## src/rtl/led_pattern_sched.sv

```systemverilog
// ============================================================================
// Module   : led_pattern_sched
// Purpose  : 4-LED shift-display sequencer: step prescaler, mode button
//            debouncer and pattern mode FSM. LED_ACTIVE_LOW_EN inverts led.
// Revision : 1.0 - initial release
// ============================================================================
`default_nettype none

module led_pattern_sched #(
  parameter int STEP_DIV   = 2700000,
  parameter int DEB_CYCLES = 270000,
  parameter int NLED       = 4
) (
  input  logic            clk,
  input  logic            rst,
  input  logic            btn_mode,
  input  logic            run,
  output logic [NLED-1:0] led,
  output logic [1:0]      mode,
  output logic            step_tick
);

  localparam int CW = (STEP_DIV > 1) ? $clog2(STEP_DIV) : 1;
  localparam int DW = $clog2(DEB_CYCLES + 1);
  localparam logic [CW-1:0] CNT_LAST = CW'(STEP_DIV - 1);
  localparam logic [DW-1:0] DEB_LAST = DW'(DEB_CYCLES);

  typedef enum logic [1:0] {
    JOHNSON_L = 2'd0,
    JOHNSON_R = 2'd1,
    BOUNCE    = 2'd2,
    HOLD      = 2'd3
  } mode_e;

  mode_e           mode_q, mode_d;
  logic [CW-1:0]   cnt_q, cnt_d;
  logic [DW-1:0]   deb_cnt_q, deb_cnt_d;
  logic [NLED-1:0] led_q, led_d;
  logic            sync1_q, sync2_q;
  logic            deb_q, deb_d;
  logic            dir_up_q, dir_up_d;
  logic            tick_q, tick_d;
  logic            mode_adv;
  logic            step;

  always_ff @(posedge clk) begin
    if (rst) begin
      mode_q    <= JOHNSON_L;
      cnt_q     <= '0;
      deb_cnt_q <= '0;
      led_q     <= '0;
      sync1_q   <= 1'b0;
      sync2_q   <= 1'b0;
      deb_q     <= 1'b0;
      dir_up_q  <= 1'b1;
      tick_q    <= 1'b0;
    end else begin
      mode_q    <= mode_d;
      cnt_q     <= cnt_d;
      deb_cnt_q <= deb_cnt_d;
      led_q     <= led_d;
      sync1_q   <= btn_mode;
      sync2_q   <= sync1_q;
      deb_q     <= deb_d;
      dir_up_q  <= dir_up_d;
      tick_q    <= tick_d;
    end
  end

  // The counter only runs while the sample disagrees with the accepted level.
  always_comb begin
    deb_d     = deb_q;
    deb_cnt_d = '0;
    mode_adv  = 1'b0;
    if (sync2_q != deb_q) begin
      if (deb_cnt_q == DEB_LAST) begin
        deb_d    = sync2_q;
        mode_adv = sync2_q;
      end else begin
        deb_cnt_d = deb_cnt_q + DW'(1);
      end
    end
  end

  always_comb begin
    mode_d = mode_q;
    if (mode_adv) begin
      case (mode_q)
        JOHNSON_L: mode_d = JOHNSON_R;
        JOHNSON_R: mode_d = BOUNCE;
        BOUNCE:    mode_d = HOLD;
        default:   mode_d = JOHNSON_L;
      endcase
    end
  end

  // A mode change in the step cycle swallows that step.
  assign step = (cnt_q == CNT_LAST) && run && !mode_adv;

  always_comb begin
    cnt_d    = (cnt_q == CNT_LAST) ? '0 : cnt_q + CW'(1);
    led_d    = led_q;
    dir_up_d = dir_up_q;
    tick_d   = step;
    if (mode_adv) begin
      cnt_d = '0;
      if (mode_d != HOLD) begin
        led_d    = '0;
        dir_up_d = 1'b1;
      end
    end else if (step) begin
      case (mode_q)
        JOHNSON_L: led_d = {led_q[NLED-2:0], ~led_q[NLED-1]};
        JOHNSON_R: led_d = {~led_q[0], led_q[NLED-1:1]};
        BOUNCE: begin
          if (led_q == '0) begin
            led_d    = NLED'(1);
            dir_up_d = 1'b1;
          end else if (dir_up_q && led_q[NLED-1]) begin
            dir_up_d = 1'b0;
            led_d    = led_q >> 1;
          end else if (!dir_up_q && led_q[0]) begin
            dir_up_d = 1'b1;
            led_d    = led_q << 1;
          end else if (dir_up_q) begin
            led_d = led_q << 1;
          end else begin
            led_d = led_q >> 1;
          end
        end
        default: led_d = led_q;
      endcase
    end
  end

`ifdef LED_ACTIVE_LOW_EN
  assign led = ~led_q;
`else
  assign led = led_q;
`endif
  assign mode      = mode_q;
  assign step_tick = tick_q;

endmodule

`default_nettype wire

```

## config.mk

```make
export PLATFORM = asap7
export DESIGN_NAME = led_pattern_sched
export DESIGN_NICKNAME = d
export VERILOG_FILES = /design/src/rtl/led_pattern_sched.sv
export SDC_FILE = /design/constraint.sdc
export NUM_CORES = 1
export LEC_CHECK = 0
export ABC_AREA = 1
export CAP_MARGIN = 10
export CORE_MARGIN = 0.5
export CORE_UTILIZATION = 61
export CORNER = TC
export CTS_CLUSTER_DIAMETER = 25
export DETAILED_ROUTE_END_ITERATION = 6
export DONT_BUFFER_PORTS = 1
export PLACE_DENSITY = 0.79
export SYNTH_ARGS = -nofsm -noshare
export SYNTH_HDL_FRONTEND = slang
export SYNTH_SLANG_ARGS = --single-unit
```

## constraint.sdc

```tcl
# times in ps, capacitances in fF
create_clock -name clk -period 360 [get_ports clk]
set_input_delay 18 -clock clk [delete_from_list [all_inputs] [get_ports clk]]
set_output_delay 18 -clock clk [all_outputs]
set_load 2 [all_outputs]
```

# Word-level counts from Yosys, hierarchy flattened
# Cells that the tools add are included.
# W data, S select, Z words.
dict set report totals {
  register_bits 52
  out_inout_bits 7
  elab_cells 57
}
dict set report classes {
  n_addsub 2
  n_eq_ne 7
  muxes 19
  bitwise 3
  reduce_logical 17
}
# cell count
set op_table {}
lappend op_table {{$mux W4} 7}
lappend op_table {{$add A22 B1 Y22 const B} 1}
lappend op_table {{$eq A22 B22 Y1 const B} 1}
lappend op_table {{$add A19 B1 Y19 const B} 1}
lappend op_table {{$eq A19 B19 Y1 const B} 1}
lappend op_table {{$pmux W4 S3} 1}
lappend op_table {{$mux W1} 9}
lappend op_table {{$reduce_bool A4 Y1} 2}
lappend op_table {{$pmux W2 S3} 1}
lappend op_table {{$reduce_or A3 Y1} 2}
lappend op_table {{$logic_and A1 B1 Y1} 4}
lappend op_table {{$logic_not A4 Y1} 1}
lappend op_table {{$reduce_and A4 Y1} 1}
lappend op_table {{$reduce_bool A2 Y1} 2}
lappend op_table {{$not A1 Y1} 3}
lappend op_table {{$reduce_and A3 Y1} 1}
lappend op_table {{$eq A2 B1 Y1 const B} 1}
lappend op_table {{$eq A2 B2 Y1 const B} 1}
lappend op_table {{$logic_not A1 Y1} 2}
lappend op_table {{$logic_not A2 Y1} 1}
lappend op_table {{$mux W2} 1}
lappend op_table {{$ne A2 B1 Y1 const B} 1}
lappend op_table {{$ne A2 B2 Y1 const B} 1}
lappend op_table {{$reduce_and A2 Y1} 1}
lappend op_table {{$ne A1 B1 Y1} 1}

# Logic depth before layout (Yosys ltp)
# Gate-level depths: netlist of run 1.
dict set report logic_depth {
  ltp_word 8
  depth_mapped 11
  mapped_depth_nobuf 11
}

# Worst setup path before layout of run 1
# OpenSTA, ideal clock, no wires.
dict set report synth_timing {
  path_kind {register -> register}
  start {reg cnt_q[0]}
  end {reg cnt_q[17]}
  arrival_time_ps 265.5
  setup_slack_ps 74.4
  stages_incl_launch_ff 10
  n_path_buf 0
  path_cell_list {DFFHQNx1 -> NOR2x2 -> NAND3x2 -> INVx4 -> NAND2x2 -> NOR3x2 -> NAND2x2 -> NOR2x2 -> NAND2x2 -> AND3x2}
}
dict set report synth_via {
  elab_chain_len 2
  elab_cells_between_ends 3
  cone_classes {1 x add/sub; 1 x eq/ne; 1 x reduce/logical}
}
# item line
set synth_lines {}
lappend synth_lines {{from (decl)} 36} ;# logic [CW-1:0] cnt_q, cnt_d;
lappend synth_lines {{from (signal assigned)} 59} ;# cnt_q <= cnt_d;
lappend synth_lines {{parallel branches: the longest is 2 deep, another holds $add A22 B1 Y22} -}
# Parallel ways; which one is timed is not known.
# A chain may end at the register's enable or synchronous reset.

# Final worst setup path of run 1
dict set report layout_timing {
  start {reg deb_cnt_q[14]}
  end {reg led_q[2], in the netlist led[2]}
}
dict set report layout_via {
  elab_chain_len 7
  elab_cells_between_ends 12
  cone_classes {3 x eq/ne; 4 x mux; 5 x reduce/logical}
}
# item line
set layout_lines {}
lappend layout_lines {{from (decl)} 37} ;# logic [DW-1:0] deb_cnt_q, deb_cnt_d;
lappend layout_lines {{from (signal assigned)} 60} ;# deb_cnt_q <= deb_cnt_d;
lappend layout_lines {{$eq A19 B19 Y1 (*)} 76} ;# if (deb_cnt_q == DEB_LAST) begin
lappend layout_lines {{$mux W1 (*)} 76}
lappend layout_lines {{$mux W1 (*)} 75} ;# if (sync2_q != deb_q) begin
lappend layout_lines {{$mux W2 or $logic_not A1 Y1 (tied branches)} {87, 98}}
lappend layout_lines {{$ne A2 B2 Y1 or $logic_and A1 B1 Y1 (tied branches)} {107, 98}}
lappend layout_lines {{$ne A2 B1 Y1 (no line) or $reduce_bool A2 Y1 (tied branches)} -}
lappend layout_lines {{$reduce_and A3 Y1 (no line)} -}
lappend layout_lines {{to (signal assigned)} 61} ;# led_q <= led_d;
lappend layout_lines {{to (decl)} 38} ;# logic [NLED-1:0] led_q, led_d;
# Every way passes the cells marked *; elsewhere a longest branch is shown, timed or not.

==> impl_metrics.py, run 1 <==
metrics = {
    "power_and_ir_drop": {
        "power_density_mw_per_mm2": 6170,
        "power_leakage_uw": 0.0453,
        "p_sw_uw": 67.5,
        "ir_drop_mv": 2.20,
        "clockPowerShare_pct": 41.8,
        "seqPwrFrac_pct": 54.8,
        "swShare_pct": 21.5,
        "combPwrFrac_pct": 3.4,
        "intPower_uw": 246,
    },
    "setup_path": {
        "worstReg2RegStart": "deb_cnt_q[14]",
        "reg2reg_to": "led[2]",
        "start_kind": "flip-flop",
        "critical_path_class": "flip-flop to flip-flop",
        "r2r_setup_slack_ps": 44,
        "crit_fanout": 5,
        "cp-startpoint": "deb_cnt_q[14]",
        "arrival_ps": 366,
        "critPathRequiredTime_ps": 410,
        "endpoint_kind": "flip-flop",
        "r2r_cells": 10,
    },
    "global_routing": {
        "grt_pass1_wl_um": 1230,
        "grt_overflow_total": 0,
        "grt_max_degree": 18,
        "grt_use_total_pct": 9.46,
        "grt_pass1_vias": 2834,
    },
    "placement": {
        "place.gp.congestion": 0.546,
        "placed_area_um2": 48.7,
        "port-buffer-count": 0,
        "dp_hpwl_um": 530,
    },
    "clocking": {
        "cts_buffers": 5,
        "htreeDepth": 2,
        "cts.sinks": 52,
        "path_clk_slew_ps": 53,
        "clock_latency_ps": 61,
        "cts_tree": "done",
        "clockRootBuffer": "BUFx2",
        "cts-resized-gates": 0,
        "clock_path_buffers": 2,
    },
    "sta": {
        "period_needed_ps": 316,
        "hold_viol": 0,
        "setup_violations": 0,
        "final_max_slew_viol_count": 0,
        "fin_worst_skew_ps": 8.26,
        "tns_ps": 0,
        "tightest_slew_ps": 70.2,
        "period_share_pct": 87.8,
        "rsz0062_at_grt": "no",
        "fmax_mhz": 3160,
        "relSlewSlack_pct": 78.1,
    },
    "logic_synthesis": {
        "synth_area_per_cell_um2": 0.124,
        "syn_nets": 385,
        "yosysWarningCount": 1,
        "synth_top_area_share_pct": 32.1,
        "ys.flop_type": "DFFHQNx1",
        "synth_seq_cells": 52,
        "synth_area_leader_cell": "DFFHQNx1",
        "netlist_area_um2": 47.3,
        "synth-adder-area-share_pct": 0,
        "yosys.area_share.simple_pct": 47.0,
        "synth_compound_gate_area_share_pct": 12.6,
        "yosysSeqAreaShare_pct": 32.1,
        "synthArstFlopShare_pct": 0,
        "synth_comb_area_leader": "simple AND/OR/NAND/NOR gates",
        "synth_xor_area_share_pct": 1.02,
        "ys_types": 38,
        "synth_top_cells_by_area": "DFFHQNx1, NAND2x1, NOR2x1",
        "yosys-top-cells-count": "DFFHQNx1, NAND2x1, INVx1",
        "netlist_instances": 381,
    },
    "detailed_routing": {
        "drtPass1Iterations": 2,
        "vias": 2975,
        "drt-initial-drc-count": 70,
        "drcViolationCount": 0,
        "via_per_inst": 6.47,
        "drtAntennaViolNets": 0,
        "drt_wl_total_um": 688,
        "wl_per_cell_um": 1.50,
    },
    "worst_hold_path": {
        "hold_path_class": "input pin to flip-flop",
        "hold_end": "step_tick",
        "holdPathStages": 3,
        "hp-start": "run",
    },
    "run_status": {
        "outcome": "finished, final reports clean",
    },
    "run": {
        "cap_violations": 0,
    },
    "final_layout": {
        "syn2layout_area_growth_pct": 7.43,
        "fillers": 409,
        "postLayoutCellArea_um2": 50.8,
        "drive_gt1_share_pct": 23.2,
        "final_nets": 399,
        "seq_area_um2": 15.2,
        "multi_input_area_um2": 28.7,
        "insertedDiodeCount": 0,
    },
    "floorplan": {
        "std_cell_rows": 32,
        "core_um2": 75.6,
        "fp.dieW_um": 9.81,
        "initial_core_util_pct": 62.6,
        "io_pins": 11,
        "die_y_um": 9.81,
        "dieArea_um2": 96.1,
    },
}
## power by group through the flow
stage               Clock (µW)  Sequential (µW)  Combinational (µW)
finish                     131              172                10.8
CTS                        133              172                10.8
floorplan                    0              180                8.71
detailed placement           0              180                7.94
global route               136              172                11.3
global placement             0              180                7.87
## state kept, by name, summed over array words and instances (netlist names)
register,count
mode,2
step_tick,1
sync1_q,1
deb_q,1
led,4
sync2_q,1
cnt_q,22
deb_cnt_q,19
dir_up_q,1
## stage by stage
stage / cells / util, % / setup WS (ps) / hold slack, ps / power, µW
floorplan: 381 / - / 74.4 / 25.0 / 188
CTS: 460 / 67.2 / 44.1 / 1.28 / 315
global placement: 441 / 64.4 / 56.4 / 14.1 / 187
finish: 460 / 67.2 / 43.8 / 2.14 / 313
detailed placement: 441 / 64.4 / 53.9 / 14.6 / 188
global route: 460 / 67.2 / 31.4 / 0.727 / 320
## layout make-up
class / instances / area share [%]
timing repair buffer: 13 / 1.92
sequential: 52 / 29.8
clock inverter: 1 / 0.201
inverter: 58 / 5.51
tap: 64 / 3.67
clock buffer: 7 / 2.44
multi-input combinational: 265 / 56.4
## logic make-up after synthesis
logic type / after synthesis
compound gates: 55
xor+xnor: 3
buf+inv: 64
flops: 52
simple gates: 207
## cells in the final DEF (no fill, tap or decap), types with 6 or more instances in the layout
master	netlist	routed
OA21x2	6	6
AND3x1	31	31
NOR2x1	39	39
AND3x4	7	7
AO21x1	16	16
BUFx2	2	16
NAND2x2	7	7
OR3x1	7	7
OAI21x1	12	12
AND2x2	19	19
NAND3x1	15	15
INVx2	7	7
INVx1	48	48
NOR3x1	8	8
AOI21x1	16	16
NAND2x1	52	52
DFFHQNx1	52	52
NOR2x2	9	9
## worst max-delay path, cell delays in order, from the launching register on
cell and delay (ps):
DFFHQNx1 79, NAND2x1 25, NOR2x1 24, NAND3x1 25
NOR2x1 23, NAND3x1 25, AOI21x1 30, INVx1 26
NAND2x1 14, AOI21x1 12, BUFx2 20
## what timing repair did
| item | 4_1_cts | 5_1_grt |
|---|---|---|
| hold buffers | 11 | 0 |
| setup buffers | 0 | 0 |
| hold endpoints to repair | 17 | 0 |
## layer usage
metal  global-route usage (%)  routed length [µm]
M3                       19.0                 345
M4                       2.10                  43
M5                       1.83                   9
M6                          0                   0
M7                          0                   0
M2                       22.9                 290
## worst max path at each step
stage                     slack [ps]  depth (start not counted)         to
final                             44                         10     led[2]
after global routing              31                         10     led[2]
after CTS                         44                         10     led[2]
after detailed placement          54                          9   cnt_q[8]
after global placement            56                          9   cnt_q[3]
after floorplan                   74                          9  cnt_q[17]
No activity file was read; power rests on OpenSTA's default activity.
==> run 2: changes to the inputs <==
- ABC_AREA: 1 -> unset
==> impl_metrics.py, run 2 <==
metrics = {
    "run_status": {
        "outcome": "finished, final reports clean",
    },
    "setup_path": {
        "critical_path.max_stage_delay_ps": 68,
        "crit_chain": "OR5x1 -> OR4x1 -> OR3x1 -> OR4x1 -> AO221x1 -> AOI21x1 -> BUFx2",
        "critPathRequiredTime_ps": 410,
        "cpMostUsedCell": "OR4x1",
        "slowest_stage": "DFFHQNx1",
        "arrival_ps": 401,
        "endpoint_kind": "flip-flop",
        "start_kind": "flip-flop",
        "crit_cells": 7,
        "r2r_cells": 7,
        "path_buf_inv": 1,
        "critPathTopFamily": "simple AND/OR/NAND/NOR gates",
        "crit_fanout": 4,
        "r2r_setup_slack_ps": 9,
        "critical_path_class": "flip-flop to flip-flop",
    },
    "sta": {
        "period_share_pct": 97.5,
        "rsz0062_at_grt": "no",
        "fin_ws_ps": 8.97,
        "tightest_slew_ps": 162,
        "fin_worst_skew_ps": 7.39,
        "period_needed_ps": 351,
        "final_max_slew_viol_count": 0,
        "relSlewSlack_pct": 49.5,
        "setup_violations": 0,
        "hold_viol": 0,
        "fmax_mhz": 2850,
    },
    "clocking": {
        "clock_latency_ps": 62,
        "cts.sinks": 52,
        "htreeDepth": 2,
        "clock_path_buffers": 2,
        "cts_tree": "done",
        "cts-resized-gates": 0,
        "cts_buffers": 5,
        "clockRootBuffer": "BUFx2",
        "path_clk_slew_ps": 55,
    },
    "worst_hold_path": {
        "holdPathStages": 4,
        "hold_path_class": "input pin to flip-flop",
    },
    "floorplan": {
        "core_um2": 58.8,
        "std_cell_rows": 28,
        "io_pins": 11,
        "initial_core_util_pct": 63.6,
        "die_y_um": 8.83,
        "dieArea_um2": 78.0,
        "fp.dieW_um": 8.83,
    },
    "global_routing": {
        "grt_pass1_wl_um": 987,
        "grt_max_degree": 22,
        "grt_overflow_total": 0,
        "grt_use_total_pct": 9.84,
        "grt_pass1_vias": 2285,
    },
    "final_layout": {
        "multi_input_area_um2": 20.5,
        "syn2layout_area_growth_pct": 12.2,
        "drive_gt1_share_pct": 27.9,
        "postLayoutCellArea_um2": 42.0,
        "final_common_cell": "DFFHQNx1",
        "insertedDiodeCount": 0,
        "final_nets": 318,
        "largest_reg_flops": 22,
        "stdcell_count": 371,
        "fin_util_pct": 71.4,
        "final_cell_mix": "DFFHQNx1, AND3x1, NAND2x1",
        "fillers": 311,
        "largest-register": "cnt_q",
        "seq_area_um2": 15.2,
    },
    "logic_synthesis": {
        "ys.flop_type": "DFFHQNx1",
        "synth_area_per_cell_um2": 0.130,
        "synth_area_leader_cell": "DFFHQNx1",
        "synth_most_common_cell": "DFFHQNx1",
        "netlist_instances": 287,
        "synth_seq_cells": 52,
        "syn_nets": 291,
        "synth_top_area_share_pct": 40.5,
        "synth_top_cells_by_area": "DFFHQNx1, AND3x1, NAND2x1",
        "netlist_area_um2": 37.4,
        "yosysSeqAreaShare_pct": 40.5,
        "yosysWarningCount": 1,
        "synthArstFlopShare_pct": 0,
        "yosys-top-cells-count": "DFFHQNx1, AND3x1, NAND2x1",
        "ys_types": 30,
    },
    "detailed_routing": {
        "drt_wl_total_um": 598,
        "wl_per_cell_um": 1.61,
        "drtPass1Iterations": 4,
        "via_per_inst": 7.08,
        "drcViolationCount": 0,
        "drtAntennaViolNets": 0,
        "drt-initial-drc-count": 36,
        "vias": 2625,
    },
    "placement": {
        "placed_area_um2": 39.8,
        "port-buffer-count": 0,
        "pre_cts_ws_ps": 16.0,
        "dp.cells": 350,
        "dp_hpwl_um": 428,
        "place.gp.congestion": 0.524,
    },
    "power_and_ir_drop": {
        "intPower_uw": 221,
        "seqPwrFrac_pct": 59.2,
        "ir_drop_mv": 3.02,
        "p_sw_uw": 67.8,
        "power_uw": 289,
        "power_leakage_uw": 0.0404,
        "power_density_mw_per_mm2": 6890,
        "combPwrFrac_pct": 3.4,
        "swShare_pct": 23.4,
        "clockPowerShare_pct": 37.4,
    },
    "run": {
        "cap_violations": 0,
    },
}
[run 2: cell types whose count changed in the layout (fill, tap and decap cells not counted), sizes merged, moves of 6 or more]
| cell | previous run | this run |
|---|---|---|
| NOR2 | 48 | 9 |
| INV | 59 | 22 |
| NAND2 | 59 | 34 |
| BUF | 20 | 37 |
| NAND3 | 16 | 1 |
| AOI21 | 16 | 2 |
| OR2 | 1 | 13 |
| OR5 | 0 | 10 |
| OR4 | 3 | 12 |
| AO21 | 16 | 9 |
| NOR3 | 9 | 2 |
| AND5 | 1 | 7 |
| OR3 | 7 | 13 |
[run 2: power groups by stage]
stage / logic, µW / registers [µW] / clock network (µW)
detailed placement: 7.27 / 179 / 0
finish: 9.86 / 171 / 108
global placement: 7.22 / 179 / 0
global route: 10.2 / 171 / 113
floorplan: 5.95 / 180 / 0
CTS: 9.46 / 171 / 109
[run 2: cell type report]
type	instances	area share, %
multi-input combinational	203	48.8
timing repair buffer	31	6.04
inverter	21	2.19
clock inverter	2	1.04
clock buffer	6	1.91
tap	56	3.89
sequential	52	36.1
[run 2: timing repair]
item | 4_1_cts | 5_1_grt
hold buffers | 12 | 0
hold endpoints to repair | 24 | 0
endpoints found under the setup margin | 0 | 1
setup buffers | 0 | 1
[run 2: logic make-up after synthesis]
logic type	count (synthesis)	share of synthesized area, %
compound gates	33	10.5
xor+xnor	9	3.90
buf+inv	32	4.68
flops	52	40.5
simple gates	161	40.4
[run 2: through the flow]
step           setup TNS, ps  hold slack (ps)
2_1_floorplan          -5.38             24.0
3_3_place_gp               0             13.1
3_5_place_dp               0             13.5
4_1_cts                    0             12.1
5_1_grt                    0             13.8
6_report                   0             14.1
[run 2: worst paths after layout]
path                   end      from
setup / recovery    led[3]  cnt_q[3]
hold / removal    dir_up_q       rst
setup reg to reg    led[3]  cnt_q[3]
hold reg to reg    sync2_q   sync1_q
[run 2: worst min-delay path, cell delays in order]
cell     delay, ps
BUFx2           15
BUFx2           21
INVx1           31
OAI21x1         13
[run 2: metal layers]
layer  vias to the layer above  routed length (µm)  global-route usage (%)
M2                        1419                 253                    24.7
M7                           -                   0                       0
M1                        1072                   -                       -
M6                           0                   0                       0
M5                           0                   8                    2.23
M4                          12                  46                    2.62
M3                         122                 290                    18.4
